The PDK used here is ASAP7 with modified .lib files: the timing, capacitance and power values were changed, while the .lef, .gds and wire RC files are unchanged. All results below are for the modified .lib, and differ from what the original PDK gives.

===== src/rtl/pico_pkg.sv =====
// Shared types and defaults for the pico CSR bus master.
package pico_pkg;

    typedef enum logic [1:0] {
        IDLE = 2'd0,
        BUS  = 2'd1,
        RESP = 2'd2
    } state_t;

    localparam int         ADDR_W_DEFAULT  = 8;
    localparam int         TIMEOUT_DEFAULT = 16;
    localparam logic [7:0] ERR_COUNT_MAX   = 8'hFF;

endpackage


===== src/rtl/pico_timeout_ctr.sv =====
// Bus-cycle counter: cleared outside BUS, counts while enabled and flags the last
// allowed cycle before the master gives up on the slave.
module pico_timeout_ctr
    import pico_pkg::*;
#(
    parameter int TIMEOUT = TIMEOUT_DEFAULT
) (
    input  logic clk,
    input  logic rstn,
    input  logic clear,
    input  logic enable,
    output logic expired
);

    localparam logic [7:0] LAST = 8'(TIMEOUT - 1);

    logic [7:0] count;

    // Holds at LAST so a stuck enable can never wrap back to zero.
    always_ff @(posedge clk or negedge rstn) begin
        if (!rstn) begin
            count <= 8'h00;
        end else if (clear) begin
            count <= 8'h00;
        end else if (enable && count != LAST) begin
            count <= count + 8'h01;
        end
    end

    assign expired = (count == LAST);

endmodule


===== src/rtl/pico_master.sv =====
// Single-outstanding CSR bus master: accepts one command, runs one bus cycle
// (or rejects it), and returns one response with optional timeout error.
module pico_master
    import pico_pkg::*;
#(
    parameter int ADDR_W  = ADDR_W_DEFAULT,
    parameter int TIMEOUT = TIMEOUT_DEFAULT
) (
    input  logic              clk,
    input  logic              rstn,
    input  logic              cmd_valid,
    output logic              cmd_ready,
    input  logic              cmd_write,
    input  logic [ADDR_W-1:0] cmd_addr,
    input  logic [31:0]       cmd_wdata,
    input  logic [3:0]        cmd_wstrb,
    output logic              rsp_valid,
    input  logic              rsp_ready,
    output logic [31:0]       rsp_rdata,
    output logic              rsp_err,
    output logic              mem_valid,
    input  logic              mem_ready,
    output logic [3:0]        mem_wstrb,
    output logic [ADDR_W-1:0] mem_addr,
    output logic [31:0]       mem_wdata,
    input  logic [31:0]       mem_rdata,
    output logic [7:0]        err_count,
    output logic [1:0]        dbg_state
);

    // Handshakes: a transfer happens on a rising edge where valid and ready are
    // both high; valid never waits on ready, and the payload is stable while valid.

    state_t state, state_next;
    logic   accept, reject, bus_done, bus_timeout, resp_done;
    logic   tmo_expired;

    assign cmd_ready   = rstn && (state == IDLE);
    assign mem_valid   = (state == BUS);
    assign rsp_valid   = (state == RESP);
    assign dbg_state   = state;

    assign accept      = cmd_valid && cmd_ready;
    assign reject      = accept && cmd_write && (cmd_wstrb == 4'h0);
    // A ready on the expiry cycle counts as completion, so timeout requires !mem_ready.
    assign bus_done    = (state == BUS) && mem_ready;
    assign bus_timeout = (state == BUS) && !mem_ready && tmo_expired;
    assign resp_done   = (state == RESP) && rsp_ready;

    pico_timeout_ctr #(
        .TIMEOUT(TIMEOUT)
    ) u_timeout_ctr (
        .clk    (clk),
        .rstn   (rstn),
        .clear  (state != BUS),
        .enable (state == BUS),
        .expired(tmo_expired)
    );

    always_ff @(posedge clk or negedge rstn) begin
        if (!rstn) begin
            state <= IDLE;
        end else begin
            state <= state_next;
        end
    end

    always_comb begin
        state_next = state;
        case (state)
            IDLE: begin
                if (reject) begin
                    state_next = RESP;
                end else if (accept) begin
                    state_next = BUS;
                end
            end
            BUS: begin
                if (bus_done || bus_timeout) begin
                    state_next = RESP;
                end
            end
            RESP: begin
                if (resp_done) begin
                    state_next = IDLE;
                end
            end
            default: state_next = IDLE;
        endcase
    end

    always_ff @(posedge clk or negedge rstn) begin
        if (!rstn) begin
            mem_addr  <= '0;
            mem_wdata <= 32'h0;
            mem_wstrb <= 4'h0;
            rsp_rdata <= 32'h0;
            rsp_err   <= 1'b0;
            err_count <= 8'h00;
        end else begin
            if (accept) begin
                mem_addr  <= cmd_addr;
                mem_wstrb <= cmd_write ? cmd_wstrb : 4'h0;
                mem_wdata <= cmd_write ? cmd_wdata : 32'h0;
            end
            if (reject || bus_timeout) begin
                rsp_rdata <= 32'h0;
                rsp_err   <= 1'b1;
            end else if (bus_done) begin
                rsp_rdata <= (mem_wstrb == 4'h0) ? mem_rdata : 32'h0;
                rsp_err   <= 1'b0;
            end
            if (resp_done && rsp_err && err_count != ERR_COUNT_MAX) begin
                err_count <= err_count + 8'h01;
            end
        end
    end

endmodule


===== config.mk =====
export PLATFORM = asap7
export DESIGN_NAME = pico_master
export DESIGN_NICKNAME = d
export VERILOG_FILES = /design/src/rtl/pico_pkg.sv /design/src/rtl/pico_timeout_ctr.sv /design/src/rtl/pico_master.sv
export SDC_FILE = /design/constraint.sdc
export NUM_CORES = 1
export LEC_CHECK = 0
export ABC_AREA = 0
export ABC_CLOCK_PERIOD_IN_PS = 815
export BUFFER_PORTS_ARGS = -buffer_cell BUFx2_ASAP7_75t_R
export CORE_ASPECT_RATIO = 0.8
export CORE_UTILIZATION = 45
export CORNER = TC
export CTS_BUF_LIST = BUFx4_ASAP7_75t_R BUFx8_ASAP7_75t_R BUFx16f_ASAP7_75t_R
export DETAILED_ROUTE_END_ITERATION = 6
export PLACE_DENSITY = 0.79
export SYNTH_ARGS = -nofsm -noshare
export SYNTH_HDL_FRONTEND = slang
export SYNTH_SLANG_ARGS = --single-unit
export TC_NLDM_LIB_FILES = /design/modified/asap7sc7p5t_AO_RVT_TT_nldm_211120.lib /design/modified/asap7sc7p5t_INVBUF_RVT_TT_nldm_220122.lib /design/modified/asap7sc7p5t_OA_RVT_TT_nldm_211120.lib /design/modified/asap7sc7p5t_SIMPLE_RVT_TT_nldm_211120.lib /design/modified/asap7sc7p5t_SEQ_RVT_TT_nldm_220123.lib

===== constraint.sdc =====
# times in ps, capacitances in fF
create_clock -name clk -period 815 [get_ports clk]
set_input_delay 40.75 -clock clk [delete_from_list [all_inputs] [get_ports clk]]
set_output_delay 40.75 -clock clk [all_outputs]
set_load 1 [all_outputs]

===== asap7_excerpts/config.mk =====
# From asap7/config.mk (excerpt)
# The design's config.mk overrides what is set with ?=.
export DONT_USE_CELLS          = *x1p*_ASAP7* *xp*_ASAP7*
export DONT_USE_CELLS          += SDF* ICG*
export PLACE_DENSITY ?= 0.60
export MIN_ROUTING_LAYER       ?= M2
export MIN_CLK_ROUTING_LAYER   ?= M4
export MAX_ROUTING_LAYER       ?= M7

===== asap7_excerpts/tech.lef =====
# From asap7/lef/asap7_tech_1x_201209.lef (excerpt)
LAYER M1
  TYPE ROUTING ;
  DIRECTION VERTICAL ;
  PITCH 0.036 ;
  WIDTH 0.018 ;
END M1
LAYER M2
  TYPE ROUTING ;
  DIRECTION HORIZONTAL ;
  WIDTH 0.018 ;
  PITCH 0.045 0.036 ;
END M2
LAYER M3
  TYPE ROUTING ;
  DIRECTION VERTICAL ;
  PITCH 0.036 ;
  WIDTH 0.018 ;
END M3
LAYER M4
  TYPE ROUTING ;
  DIRECTION HORIZONTAL ;
  PITCH 0.048 ;
  WIDTH 0.024 ;
END M4
LAYER M5
  TYPE ROUTING ;
  DIRECTION VERTICAL ;
  PITCH 0.048 ;
  WIDTH 0.024 ;
END M5
LAYER M6
  TYPE ROUTING ;
  DIRECTION HORIZONTAL ;
  PITCH 0.064 ;
  WIDTH 0.032 ;
END M6
LAYER M7
  TYPE ROUTING ;
  DIRECTION VERTICAL ;
  PITCH 0.064 ;
  WIDTH 0.032 ;
  TYPE ROUTING ;
  DIRECTION VERTICAL ;
END M7
# From asap7/lef/asap7sc7p5t_28_R_1x_220121a.lef (excerpt)
SITE asap7sc7p5t
  CLASS CORE ;
  SIZE 0.054 BY 0.270 ;
END asap7sc7p5t

===== asap7_excerpts/setRC.tcl =====
# From asap7/setRC.tcl (excerpt)
# kohm/um and fF/um, for estimates until the routed wires are extracted.
set_layer_rc -layer M2 -resistance 4.62311E-02 -capacitance 1.84542E-01
set_layer_rc -layer M3 -resistance 3.63251E-02 -capacitance 1.53955E-01
set_layer_rc -layer M4 -resistance 2.03083E-02 -capacitance 1.89434E-01
set_layer_rc -layer M5 -resistance 1.93005E-02 -capacitance 1.71593E-01
set_layer_rc -layer M6 -resistance 1.18619E-02 -capacitance 1.76146E-01
set_layer_rc -layer M7 -resistance 1.25311E-02 -capacitance 1.47030E-01
set_wire_rc -signal -resistance 3.23151E-02 -capacitance 1.73323E-01
set_wire_rc -clock -resistance 5.13971E-02 -capacitance 1.44549E-01

===== asap7_excerpts/modified/cells.lib =====
/* modified .lib: these are not the original PDK's values */
/* Excerpt of the modified library that the flow read. Cells: for some kinds of gate, the type with
   the most instances after synthesis of run 1. It also covers part of the worst setup path after
   layout of run 1. Some of that path's arcs have their delay table, with only the index points near
   the path's slews and loads. Where several tables fit an arc's edges, the slowest sets its delay;
   tables that set no delay on this path are left out. Further tables are examples, with their first
   few index points only. Units and nominal conditions, the same in each file, are given once.
   Everything else is left out. */
/* /design/modified/asap7sc7p5t_AO_RVT_TT_nldm_211120.lib (modified) */
library (asap7sc7p5t_AO_RVT_TT_nldm_211120) {
  delay_model : table_lookup;
  capacitive_load_unit (1,ff);
  leakage_power_unit : "1pW";
  time_unit : "1ps";
  voltage_unit : "1V";
  nom_voltage : 0.7;
  lu_table_template (delay_template_7x7_x1) {
    variable_1 : input_net_transition;
    variable_2 : total_output_net_capacitance;
  }
  cell (AO21x1_ASAP7_75t_R) {
    area : 0.08748;
    leakage_power () {
      value : 263.293;
    }
    pin (Y) {
      direction : output;
      function : "(A1 * A2) + (B)";
      max_capacitance : 46.08;
    }
    pin (A1) {
      direction : input;
      capacitance : 0.417019;
    }
    pin (A2) {
      direction : input;
      capacitance : 0.427515;
    }
    pin (B) {
      direction : input;
      capacitance : 0.428053;
    }
  }
  cell (AO221x1_ASAP7_75t_R) {
    area : 0.1458;
    pin (Y) {
      direction : output;
      function : "(A1 * A2) + (B1 * B2) + (C)";
      max_capacitance : 46.08;
      timing () {
        related_pin : "C";
        timing_sense : positive_unate;
        timing_type : combinational;
        when : "(A1 * !A2 * !B1 * !B2)";
        cell_rise (delay_template_7x7_x1) {
          index_1 ("80, 160, 320");
          index_2 ("0.72, 1.44, 2.88");
          values ( \
            "35.4925, 38.8426, 44.7877", \
            "45.6587, 49.2344, 55.3344", \
            "58.9605, 63.0664, 69.5342" \
          );
        }
      }
    }
    pin (A1) {
      direction : input;
      capacitance : 0.353932;
    }
    pin (A2) {
      direction : input;
      capacitance : 0.328205;
    }
    pin (B1) {
      direction : input;
      capacitance : 0.388377;
    }
    pin (B2) {
      direction : input;
      capacitance : 0.363715;
    }
    pin (C) {
      direction : input;
      capacitance : 0.361243;
    }
  }
  cell (AO32x1_ASAP7_75t_R) {
    area : 0.11664;
    pin (Y) {
      direction : output;
      function : "(A1 * A2 * A3) + (B1 * B2)";
      max_capacitance : 46.08;
      timing () {
        related_pin : "B2";
        timing_sense : positive_unate;
        timing_type : combinational;
        when : "(A1 * A2 * !A3 * B1)";
        cell_rise (delay_template_7x7_x1) {
          index_1 ("80, 160");
          index_2 ("0.72, 1.44, 2.88");
          values ( \
            "35.3006, 39.3737, 46.147", \
            "43.6321, 47.9763, 54.9856" \
          );
        }
      }
    }
    pin (A1) {
      direction : input;
      capacitance : 0.376799;
    }
    pin (A2) {
      direction : input;
      capacitance : 0.312654;
    }
    pin (A3) {
      direction : input;
      capacitance : 0.348995;
    }
    pin (B1) {
      direction : input;
      capacitance : 0.332288;
    }
    pin (B2) {
      direction : input;
      capacitance : 0.30085;
    }
  }
}
/* /design/modified/asap7sc7p5t_INVBUF_RVT_TT_nldm_220122.lib (modified) */
library (asap7sc7p5t_INVBUF_RVT_TT_nldm_211120) {
  lu_table_template (delay_template_7x7_x1) {
    variable_1 : input_net_transition;
    variable_2 : total_output_net_capacitance;
  }
  power_lut_template (power_template_7x7_x1) {
    variable_1 : input_transition_time;
    variable_2 : total_output_net_capacitance;
  }
  cell (BUFx2_ASAP7_75t_R) {
    area : 0.0729;
    leakage_power () {
      value : 208.732;
    }
    pin (Y) {
      direction : output;
      function : "A";
      max_capacitance : 92.16;
      timing () {
        related_pin : "A";
        timing_sense : positive_unate;
        timing_type : combinational;
        cell_rise (delay_template_7x7_x1) {
          index_1 ("5, 10, 20");
          index_2 ("1.44, 2.88, 5.76, 11.52, 23.04, 46.08");
          values ( \
            "15.5966, 18.6502, 24.1528, 34.6873, 55.4853, 96.9842", \
            "17.2338, 20.2232, 25.8266, 36.2984, 57.0736, 98.5776", \
            "20.209, 23.2187, 28.6969, 39.1663, 59.9844, 101.489" \
          );
        }
      }
      internal_power () {
        related_pin : "A";
        rise_power (power_template_7x7_x1) {
          index_1 ("5, 10");
          index_2 ("1.44, 2.88");
          values ( \
            "0.255476, 0.267693", \
            "0.250118, 0.26132" \
          );
        }
      }
    }
    pin (A) {
      direction : input;
      capacitance : 0.523593;
    }
  }
  cell (INVx1_ASAP7_75t_R) {
    area : 0.04374;
    leakage_power () {
      value : 135.059;
    }
    pin (Y) {
      direction : output;
      function : "!A";
      max_capacitance : 46.08;
      timing () {
        related_pin : "A";
        timing_sense : negative_unate;
        timing_type : combinational;
        cell_rise (delay_template_7x7_x1) {
          index_1 ("5, 10, 20");
          index_2 ("0.72, 1.44, 2.88");
          values ( \
            "6.35458, 9.05395, 14.3295", \
            "8.00341, 10.6866, 15.9279", \
            "10.6657, 14.0471, 19.4714" \
          );
        }
      }
    }
    pin (A) {
      direction : input;
      capacitance : 0.570334;
    }
  }
}
/* /design/modified/asap7sc7p5t_OA_RVT_TT_nldm_211120.lib (modified) */
library (asap7sc7p5t_OA_RVT_TT_nldm_211120) {
  lu_table_template (delay_template_7x7_x1) {
    variable_1 : input_net_transition;
    variable_2 : total_output_net_capacitance;
  }
  cell (OAI21x1_ASAP7_75t_R) {
    area : 0.11664;
    leakage_power () {
      value : 190.516;
    }
    pin (Y) {
      direction : output;
      function : "(!A1 * !A2) + (!B)";
      max_capacitance : 46.08;
      timing () {
        related_pin : "A1";
        timing_sense : negative_unate;
        timing_type : combinational;
        cell_rise (delay_template_7x7_x1) {
          index_1 ("5, 10");
          index_2 ("0.72, 1.44");
          values ( \
            "12.8112, 16.3449", \
            "14.6923, 18.2615" \
          );
        }
      }
    }
    pin (A1) {
      direction : input;
      capacitance : 0.789804;
    }
    pin (A2) {
      direction : input;
      capacitance : 0.676273;
    }
    pin (B) {
      direction : input;
      capacitance : 0.88799;
    }
  }
}
/* /design/modified/asap7sc7p5t_SIMPLE_RVT_TT_nldm_211120.lib (modified) */
library (asap7sc7p5t_SIMPLE_RVT_TT_nldm_211120) {
  lu_table_template (delay_template_7x7_x1) {
    variable_1 : input_net_transition;
    variable_2 : total_output_net_capacitance;
  }
  power_lut_template (power_template_7x7_x1) {
    variable_1 : input_transition_time;
    variable_2 : total_output_net_capacitance;
  }
  cell (AND3x1_ASAP7_75t_R) {
    area : 0.08748;
    leakage_power () {
      value : 141.064;
    }
    pin (Y) {
      direction : output;
      function : "(A * B * C)";
      max_capacitance : 46.08;
      timing () {
        related_pin : "C";
        timing_sense : positive_unate;
        timing_type : combinational;
        cell_rise (delay_template_7x7_x1) {
          index_1 ("80, 160, 320");
          index_2 ("5.76, 11.52, 23.04");
          values ( \
            "58.2997, 82.1832, 129.462", \
            "65.2634, 89.2755, 136.758", \
            "75.3, 99.4579, 146.964" \
          );
        }
      }
      internal_power () {
        related_pin : "C";
        rise_power (power_template_7x7_x1) {
          index_1 ("5, 10");
          index_2 ("0.72, 1.44, 2.88");
          values ( \
            "0.126918, 0.132454, 0.138405", \
            "0.122744, 0.128027, 0.134013" \
          );
        }
      }
    }
    pin (A) {
      direction : input;
      capacitance : 0.424624;
    }
    pin (B) {
      direction : input;
      capacitance : 0.398171;
    }
    pin (C) {
      direction : input;
      capacitance : 0.397649;
    }
  }
  cell (NAND2x1_ASAP7_75t_R) {
    area : 0.08748;
    leakage_power () {
      value : 149.626;
    }
    pin (Y) {
      direction : output;
      function : "(!A) + (!B)";
      max_capacitance : 46.08;
      timing () {
        related_pin : "A";
        timing_sense : negative_unate;
        timing_type : combinational;
        cell_rise (delay_template_7x7_x1) {
          index_1 ("5, 10");
          index_2 ("0.72, 1.44, 2.88");
          values ( \
            "12.8676, 16.5432, 23.7123", \
            "14.9947, 18.791, 25.9361" \
          );
        }
      }
    }
    pin (A) {
      direction : input;
      capacitance : 0.693128;
    }
    pin (B) {
      direction : input;
      capacitance : 0.693232;
    }
  }
  cell (NOR2x1_ASAP7_75t_R) {
    area : 0.08748;
    leakage_power () {
      value : 132.121;
    }
    pin (Y) {
      direction : output;
      function : "(!A * !B)";
      max_capacitance : 46.08;
      timing () {
        related_pin : "A";
        timing_sense : negative_unate;
        timing_type : combinational;
        cell_rise (delay_template_7x7_x1) {
          index_1 ("5, 10");
          index_2 ("0.72, 1.44, 2.88");
          values ( \
            "11.3003, 14.7164, 21.4461", \
            "13.1311, 16.5741, 23.3388" \
          );
        }
      }
    }
    pin (A) {
      direction : input;
      capacitance : 0.841142;
    }
    pin (B) {
      direction : input;
      capacitance : 0.854431;
    }
  }
  cell (OR2x2_ASAP7_75t_R) {
    area : 0.08748;
    leakage_power () {
      value : 363.45;
    }
    pin (Y) {
      direction : output;
      function : "(A) + (B)";
      max_capacitance : 92.16;
      timing () {
        related_pin : "A";
        timing_sense : positive_unate;
        timing_type : combinational;
        cell_rise (delay_template_7x7_x1) {
          index_1 ("5, 10, 20");
          index_2 ("1.44, 2.88");
          values ( \
            "18.3163, 21.6561", \
            "20.0628, 23.4184", \
            "23.3963, 26.7086" \
          );
        }
      }
    }
    pin (A) {
      direction : input;
      capacitance : 0.359769;
    }
    pin (B) {
      direction : input;
      capacitance : 0.369742;
    }
  }
  cell (TIEHIx1_ASAP7_75t_R) {
    area : 0.04374;
    leakage_power () {
      value : 1.61337;
    }
    pin (H) {
      direction : output;
      function : "1";
    }
  }
  cell (XNOR2x2_ASAP7_75t_R) {
    area : 0.16038;
    leakage_power () {
      value : 295.671;
    }
    pin (Y) {
      direction : output;
      function : "(A * B) + (!A * !B)";
      max_capacitance : 92.16;
      timing () {
        related_pin : "A";
        timing_sense : positive_unate;
        timing_type : combinational;
        when : "B";
        cell_rise (delay_template_7x7_x1) {
          index_1 ("5, 10, 20");
          index_2 ("1.44, 2.88");
          values ( \
            "25.9192, 30.2934", \
            "27.2858, 31.6594", \
            "29.9467, 34.3058" \
          );
        }
      }
    }
    pin (A) {
      direction : input;
      capacitance : 0.943475;
    }
    pin (B) {
      direction : input;
      capacitance : 0.912138;
    }
  }
}
/* /design/modified/asap7sc7p5t_SEQ_RVT_TT_nldm_220123.lib (modified) */
library (asap7sc7p5t_SEQ_RVT_TT_nldm_220123) {
  lu_table_template (delay_template_7x7) {
    variable_1 : input_net_transition;
    variable_2 : total_output_net_capacitance;
  }
  power_lut_template (passive_power_template_7x1) {
    variable_1 : input_transition_time;
  }
  cell (DFFASRHQNx1_ASAP7_75t_R) {
    area : 0.37908;
    leakage_power () {
      value : 421.29;
    }
    pin (QN) {
      direction : output;
      function : "IQN";
      max_capacitance : 46.08;
      timing () {
        related_pin : "CLK";
        timing_sense : non_unate;
        timing_type : rising_edge;
        cell_rise (delay_template_7x7) {
          index_1 ("5, 10");
          index_2 ("0.72, 1.44, 2.88");
          values ( \
            "60.5175, 66.6377, 76.7019", \
            "62.5526, 68.6708, 78.7419" \
          );
        }
      }
    }
    pin (CLK) {
      direction : input;
      capacitance : 0.430496;
      internal_power () {
        when : "(!D * !RESETN * !SETN * !QN)";
        rise_power (passive_power_template_7x1) {
          index_1 ("5, 10");
          values ( \
            "0.424552, 0.419932" \
          );
        }
      }
    }
    pin (D) {
      direction : input;
      capacitance : 0.522361;
    }
    pin (RESETN) {
      direction : input;
      capacitance : 0.688005;
    }
    pin (SETN) {
      direction : input;
      capacitance : 1.00389;
    }
    ff (IQN,IQNN) {
      clear : "!SETN";
      clocked_on : "CLK";
      next_state : "!D";
      preset : "!RESETN";
    }
  }
}

(results with the modified .lib)
The excerpt's cells in the synthesized netlist of run 1:

Instances and area
* DFFASRHQNx1: number 95, total area 36.013 µm²
* INVx1: number 91, total area 3.980 µm²
* BUFx2: number 73, total area 5.322 µm²
* AND3x1: number 52, total area 4.549 µm²
* AO21x1: number 45, total area 3.937 µm²
* NAND2x1: number 37, total area 3.237 µm²
* OR2x2: number 34, total area 2.974 µm²
* NOR2x1: number 8, total area 0.700 µm²
* OAI21x1: number 4, total area 0.467 µm²
* XNOR2x2: number 3, total area 0.481 µm²
* AO221x1: number 1, total area 0.146 µm²
* AO32x1: number 1, total area 0.117 µm²
* TIEHIx1: number 1, total area 0.044 µm²
* types not in the excerpt (12): number 71, total area 7.640 µm²
* all cells: number 516, total area 69.605 µm²

Slew, load and delay along the final worst setup path of run 1:

Loads are pin plus wire capacitance. Wire resistance can move a delay away from a plain table lookup.

* path kind: input to register
* arrival at the input port: 40.8 ps

Arcs
* BUFx2: arc A to Y, edge in and out rise to rise, wire delay to the input 0.0 ps, slew at the input 0.1 ps, fanout 1, load capacitance 0.58 fF, arc delay 12.1 ps
* BUFx2: arc A to Y, edge in and out rise to rise, wire delay to the input 0.0 ps, slew at the input 6.4 ps, fanout 1, load capacitance 0.59 fF, arc delay 14.3 ps
* BUFx2: arc A to Y, edge in and out rise to rise, wire delay to the input 0.0 ps, slew at the input 6.4 ps, fanout 37, load capacitance 30.23 fF, arc delay 60.4 ps
* AND3x1: arc C to Y, edge in and out rise to rise, wire delay to the input 12.6 ps, slew at the input 141.9 ps, fanout 11, load capacitance 6.46 fF, arc delay 65.7 ps
* AND2x2: arc B to Y, edge in and out rise to rise, wire delay to the input 1.6 ps, slew at the input 68.3 ps, fanout 37, load capacitance 19.85 fF, arc delay 73.8 ps
* AO32x1: arc B2 to Y, edge in and out rise to rise, wire delay to the input 1.5 ps, slew at the input 101.6 ps, fanout 1, load capacitance 0.68 fF, arc delay 37.3 ps
* BUFx3: arc A to Y, edge in and out rise to rise, wire delay to the input 0.1 ps, slew at the input 15.1 ps, fanout 34, load capacitance 33.19 fF, arc delay 45.8 ps
* AO221x1: arc C to Y, edge in and out rise to rise, wire delay to the input 3.7 ps, slew at the input 104.5 ps, fanout 1, load capacitance 0.78 fF, arc delay 38.9 ps

* arrival time: 408.6 ps
* data required time: 852.7 ps
* slack: 444.1 ps

(results with the modified .lib)
==> results.py, run 1 <==
metrics = {
    "route": {
        "dr_wl_m3_microns": 671,
        "wl_per_cell_microns": 1.788,
        "drtAntennaViolNets": 0,
        "finalWirelength_microns": 1493,
        "drc_errors": 0,
        "vias_per_cell": 6.152,
        "drtIter0Drc": 145,
        "firstDrtPassIters": 3,
        "wl_m4_microns": 256,
        "wl_m2_microns": 492,
        "num_vias": 5137,
    },
    "timing": {
        "fmax_mhz": 2696,
        "finalSetupViolCount": 0,
        "hold_violations": 0,
        "fin_tns_setup_ps": 0,
        "drv_slew": 0,
        "rsz0062_at_grt": "no",
        "worst_slack_ps": 444.1,
        "worst_pin_slew_ps": 272.2,
        "finalHoldWorstSlack_ps": 5.502,
        "finalCriticalPeriod_ps": 370.9,
        "finalCritPeriodShare": 0.4551,
        "fin_skew_ps": 4.216,
        "slew_headroom": 0.1493,
    },
    "worst_setup_path": {
        "cpMostUsedCell": "BUFx2",
        "worst_setup_path_end_kind": "flip-flop",
        "crit_required_ps": 853,
        "cp_slowest_cell": "AND2x2",
        "path_max_fanout": 37,
        "path_cells": "BUFx2 -> BUFx2 -> BUFx2 -> AND3x1 -> AND2x2 -> AO32x1 -> BUFx3 -> AO221x1",
        "critical_path_class": "in -> reg",
        "critPathMaxStageDelay_ps": 74,
        "cp.arrival_ps": 409,
        "start_kind": "primary input",
    },
    "global_routing": {
        "grt_pass1_wl_microns": 2416,
        "overflow": 0,
        "grt_pass1_vias": 5049,
        "grt_usage": 0.08915,
        "grt_max_degree": 61,
    },
    "die": {
        "die_x_microns": 15.90,
        "start_util": 0.4644,
        "die_y_microns": 13.12,
        "coreArea_sq_um": 149.9,
        "num_io_pins": 172,
        "die_area_sq_um": 208.7,
        "core.rowCount": 40,
    },
    "synth": {
        "yosys-top-cells-count": "DFFASRHQNx1, INVx1, BUFx2",
        "ys_ff_latch": 95,
        "synth_top_area_share": 0.5174,
        "synth-simple-area-share": 0.1990,
        "synth-main-ff-cell": "DFFASRHQNx1",
        "seq_area_frac_synth": 0.5174,
        "synth_xor_xnor_area_share": 0.009217,
        "syn_inst": 516,
        "synth.most_common_cell": "DFFASRHQNx1",
        "synthAdderAreaFrac": 0,
        "synth_compound_area_frac": 0.1318,
        "synth_area_leaders": "DFFASRHQNx1, BUFx2, AND3x1, INVx1, AOI21x1",
        "async_flop_share": 1.000,
        "netlist_area_sq_um": 69.61,
        "yosys.area.top_type": "DFFASRHQNx1",
        "yosys_warnings": 1,
        "synth_comb_area_leader": "simple AND/OR/NAND/NOR gates",
        "syn_avg_cell_area_sq_um": 0.1349,
        "synth_cell_types": 25,
    },
    "cts": {
        "cts_tree": "done",
        "cts_inserted_buffers": 9,
        "insertion_delay_ps": 59,
        "root_buffer": "BUFx4",
        "clockBufferDepth": 2,
        "cts_resized": 0,
        "cts.htree.levels": 3,
        "cts_setup_buffers": 0,
        "clk_pin_slew_ps": 24,
        "clkSinkCount": 95,
        "cts.hold.buffers_added": 33,
    },
    "layout": {
        "fill_cells": 781,
        "n_antenna_cell": 0,
        "nets": 832,
        "area_growth_pct": 24.99,
        "drive_gt1_frac": 0.3616,
    },
    "min_path": {
        "hp-class": "in -> reg",
    },
    "power_and_ir_drop": {
        "ir_drop_uv": 2102,
        "power.leakage_uw": 0.1036,
        "pwr_density_cell_nw_per_um2": 7148,
    },
    "placed_design": {
        "dp_hpwl_microns": 1117,
        "port_buffers": 171,
        "pre_cts_slack_ps": 404.1,
        "place_congestion": 0.5699,
    },
    "status": {
        "status": "completed",
    },
    "run": {
        "maxCapViolCount": 0,
    },
}
-- critical path, delay by kind of cell --
family          cells  cell delay, ps
compound gates      2              76
buf+inv             4             133
simple gates        2             140
-- cell families after synthesis --
family / Yosys count
buffers and inverters: 171
and+or+nand+nor: 155
DFF: 95
AOI/OAI and AO/OA: 90
xor gates and xnor gates: 4
other: 1
-- layout by cell type, fill, tap and decap left out --
cell,instances
AND2x2,5
AND3x1,52
AND4x1,6
AO21x1,45
AO221x1,1
AO32x1,1
AOI21x1,34
BUFx2,205
BUFx3,3
BUFx4,10
BUFx8,1
DFFASRHQNx1,95
INVx1,91
INVx2,2
INVx3,2
INVx4,1
INVx5,1
NAND2x1,37
NOR2x1,8
NOR3x1,1
OA211x2,2
OA21x2,3
OAI21x1,4
OR2x2,34
OR3x1,4
OR4x1,7
OR5x1,1
TIEHIx1,95
XNOR2x2,3
XOR2x2,1
-- layer usage --
| layer | GRT usage | vias to the layer above | share of wire |
|---|---|---|---|
| M1 | - | 1935 | - |
| M2 | 0.1882 | 2692 | 0.33 |
| M3 | 0.1625 | 417 | 0.45 |
| M4 | 0.06210 | 93 | 0.17 |
| M5 | 0.03198 | 0 | 0.049 |
| M6 | 0 | 0 | 0 |
| M7 | 0 | - | 0 |
-- path summary, 6_finish.rpt --
kind / startpoint / depth (start not counted) / to / slack (ps)
worst max-delay path: rstn / 8 / dbg_state[1]$_DFFE_PN0P_ / 444
worst min register to register: err_count[7]$_DFFE_PN0P_ / 1 / err_count[7]$_DFFE_PN0P_ / 73
worst min-delay path: cmd_wdata[15] / 3 / mem_wdata[15]$_DFFE_PN0P_ / 6
min in group asynchronous: rstn / 3 / rsp_rdata[18]$_DFFE_PN0P_ / 14
worst max register to register: dbg_state[1]$_DFFE_PN0P_ / 5 / dbg_state[1]$_DFFE_PN0P_ / 448
max in group asynchronous: rstn / 4 / mem_wstrb[3]$_DFFE_PN0P_ / 657
-- sequential cells by signal, indices dropped and copies added, names as in the netlist --
name,flops
mem_wdata,32
mem_wstrb,4
rsp_rdata,32
rsp_err,1
dbg_state,2
err_count,8
mem_addr,8
u_timeout_ctr.count,8
-- power by group --
part / internal (uW) / switching (uW) / leakage [uW] / total [uW]
clock: 41.1 / 43.5 / 0.00334 / 84.5
combinational: 139 / 83.7 / 0.0780 / 223
sequential: 291 / 23.7 / 0.0223 / 314
total: 471 / 151 / 0.104 / 622
-- cell type report --
type,instances,area [sq um],area share
repair buffers,208,15.21,0.1748
multi-input cells,249,23.66,0.2720
flip-flops and latches,95,36.01,0.4139
clock buffers,11,1.196,0.01374
well taps,80,2.333,0.02681
tie cells,95,4.155,0.04776
clock inverters,5,0.3937,0.004525
inverters,92,4.039,0.04642
-- stage by stage --
step	power [uW]	utilization	cells	instance area, sq um
after global routing	642.1	0.5804	835	87.00
after CTS	624.6	0.5800	834	86.93
final	621.9	0.5804	835	87.00
after detailed placement	540.5	0.5533	785	82.93
after global placement	536.9	0.5533	785	82.93
after floorplan	471.6	-	610	73.72
Note: power is estimated with default switching activity, not from simulation.
==> inputs of run 2 (changes only) <==
--- a/config.mk
+++ b/config.mk
@@ -6,7 +6,7 @@
 export NUM_CORES = 1
 export LEC_CHECK = 0
 export ABC_AREA = 0
-export ABC_CLOCK_PERIOD_IN_PS = 815
+export ABC_CLOCK_PERIOD_IN_PS = 360
 export BUFFER_PORTS_ARGS = -buffer_cell BUFx2_ASAP7_75t_R
 export CORE_ASPECT_RATIO = 0.8
 export CORE_UTILIZATION = 45
==> constraint.sdc (replaced) <==
# times in ps, capacitances in fF
create_clock -name clk -period 360 [get_ports clk]
set_input_delay 18 -clock clk [delete_from_list [all_inputs] [get_ports clk]]
set_output_delay 18 -clock clk [all_outputs]
set_load 1 [all_outputs]
(results with the modified .lib)
==> run 2 against run 1 <==
Compared with the run above: sequential cell count unchanged; sequential power grew 130%; die area unchanged; hold slack worse by 2.6 ps; non-clock buffer count up 135; register-to-register slack lost 390 ps; first-iteration DRC count up 0.69%; combinational power rose by 150%; clock-buffer cell count grew 2; global-route usage is 1.3 points higher; critical path type is now reg -> reg; largest cell class unchanged.
==> results.py, run 2 (synthesis gave the netlist of run 1 again) <==
metrics = {
    "die": {
        "start_util": 0.4644,
        "coreArea_sq_um": 149.9,
        "die_y_microns": 13.12,
        "die_area_sq_um": 208.7,
        "num_io_pins": 172,
        "die_x_microns": 15.90,
        "core.rowCount": 40,
    },
    "route": {
        "drtAntennaViolNets": 0,
        "wl_per_cell_microns": 1.793,
        "firstDrtPassIters": 4,
        "routed.top_layer": "M5",
        "drtIter0Drc": 146,
        "dr_wl_m3_microns": 829,
        "wl_m4_microns": 266,
        "wl_m2_microns": 554,
        "drc_errors": 0,
        "finalWirelength_microns": 1739,
        "num_vias": 5946,
        "vias_per_cell": 6.130,
    },
    "timing": {
        "fin_skew_ps": 4.724,
        "slew_headroom": 0.4189,
        "finalCritPeriodShare": 0.8279,
        "finalHoldWorstSlack_ps": 2.930,
        "hold_violations": 0,
        "drv_slew": 0,
        "fmax_mhz": 3355,
        "fin_tns_setup_ps": 0,
        "rsz0062_at_grt": "no",
        "finalCriticalPeriod_ps": 298.0,
        "worst_pin_slew_ps": 185.9,
        "finalSetupViolCount": 0,
    },
    "power_and_ir_drop": {
        "sw_frac_of_total": 0.2405,
        "pwr_density_cell_nw_per_um2": 15010,
        "p_int_uw": 1106,
        "p_seq_frac": 0.488,
        "comb_power_share": 0.375,
        "power.leakage_uw": 0.1189,
        "ir_drop_uv": 4553,
        "clockPowerShare": 0.137,
        "p_switching_uw": 350.2,
    },
    "placed_design": {
        "port_buffers": 171,
        "dp_hpwl_microns": 1113,
        "place_congestion": 0.5847,
        "post_dp_cell_area_sq_um": 83.31,
    },
    "worst_setup_path": {
        "cp.depth": 5,
        "worst_setup_path_end_kind": "flip-flop",
        "r2r_cells": 5,
        "start_kind": "flip-flop",
        "crit_required_ps": 399,
        "crit_buf_inv": 1,
        "critical_path_class": "reg -> reg",
        "path_max_fanout": 36,
        "critPathMaxStageDelay_ps": 86,
        "cp_slowest_cell": "DFFASRHQNx1",
        "path_cells": "AND3x1 -> AND2x2 -> BUFx3 -> AND3x1 -> AO21x1",
        "path_delay_family": "simple AND/OR/NAND/NOR gates",
        "cp.arrival_ps": 337,
        "cpMostUsedCell": "AND3x1",
    },
    "run": {
        "maxCapViolCount": 0,
    },
    "layout": {
        "layout_common_cells": "BUFx2, DFFASRHQNx1, TIEHIx1",
        "area_growth_pct": 39.40,
        "drive_gt1_frac": 0.4584,
        "final_area_sq_um": 97.03,
        "nets": 967,
        "n_antenna_cell": 0,
        "largestRegisters": "mem_wdata x32, rsp_rdata x32",
        "layout_commonest_cell": "BUFx2",
    },
    "global_routing": {
        "overflow": 0,
        "grt_pass1_vias": 5691,
        "grt_pass1_wl_microns": 2758,
        "grt_usage": 0.1025,
        "grt_max_degree": 96,
    },
    "status": {
        "status": "completed",
    },
    "cts": {
        "cts_inserted_buffers": 9,
        "clk_pin_slew_ps": 24,
        "cts_tree": "done",
        "insertion_delay_ps": 59,
        "cts.htree.levels": 3,
        "clkSinkCount": 95,
        "clockBufferDepth": 2,
        "cts_setup_buffers": 0,
        "root_buffer": "BUFx4",
    },
    "min_path": {
        "holdPathStages": 5,
        "hp-class": "in -> reg",
    },
}
-- run 2: final timing paths --
kind                                          start                         to  slack, ps
setup / recovery           dbg_state[1]$_DFFE_PN0P_  mem_wdata[26]$_DFFE_PN0P_         62
hold / removal                            cmd_write   dbg_state[0]$_DFFE_PN0P_          3
setup reg to reg           dbg_state[1]$_DFFE_PN0P_  mem_wdata[26]$_DFFE_PN0P_         62
hold reg to reg            err_count[7]$_DFFE_PN0P_   err_count[7]$_DFFE_PN0P_         74
max in group asynchronous                      rstn   mem_wstrb[1]$_DFFE_PN0P_        285
min in group asynchronous                      rstn  rsp_rdata[27]$_DFFE_PN0P_         10
-- run 2: repair_timing --
| item | CTS | global route |
|---|---|---|
| gates resized for setup | 0 | 0 |
| hold buffers | 162 | 4 |
| hold endpoints to repair | 173 | 7 |
| setup endpoints to repair | 0 | 0 |
-- run 2: layout make-up --
cell class | instances | area [sq um]
clock buffer | 13 | 1.400
clock inverter | 3 | 0.2187
fill | 705 | 52.85
inverter | 92 | 4.039
multi-input combinational | 249 | 23.66
sequential | 95 | 36.01
tap | 80 | 2.333
tie | 95 | 4.155
timing repair buffer | 343 | 25.21
-- run 2: metal layers --
layer,GRT usage,vias to the layer above
M7,0,-
M6,0,0
M5,0.03566,0
M4,0.05482,100
M3,0.2019,555
M2,0.2139,3087
M1,-,2204
-- run 2: per-stage QoR --
stage               instances  power, uW    util  setup slack (ps)
floorplan                 610       1067       -             85.75
global placement          788       1217  0.5558             74.84
detailed placement        788       1224  0.5558             68.39
CTS                       966       1455  0.6454             68.25
global route              970       1500  0.6474             49.66
finish                    970       1456  0.6474             61.95
-- run 2: worst reg2reg max path: stages, from the launching register on --
cell and delay, ps:
DFFASRHQNx1 86, AND3x1 61, AND2x2 35, BUFx3 37, AND3x1 41, AO21x1 18
-- run 2: power by group through the flow --
stage / combinational, uW / clock [uW] / sequential, uW
after floorplan: 353 / 0 / 714
after global placement: 496 / 0 / 721
after detailed placement: 501 / 0 / 724
after CTS: 543 / 202 / 710
after global routing: 573 / 211 / 716
final: 547 / 199 / 710
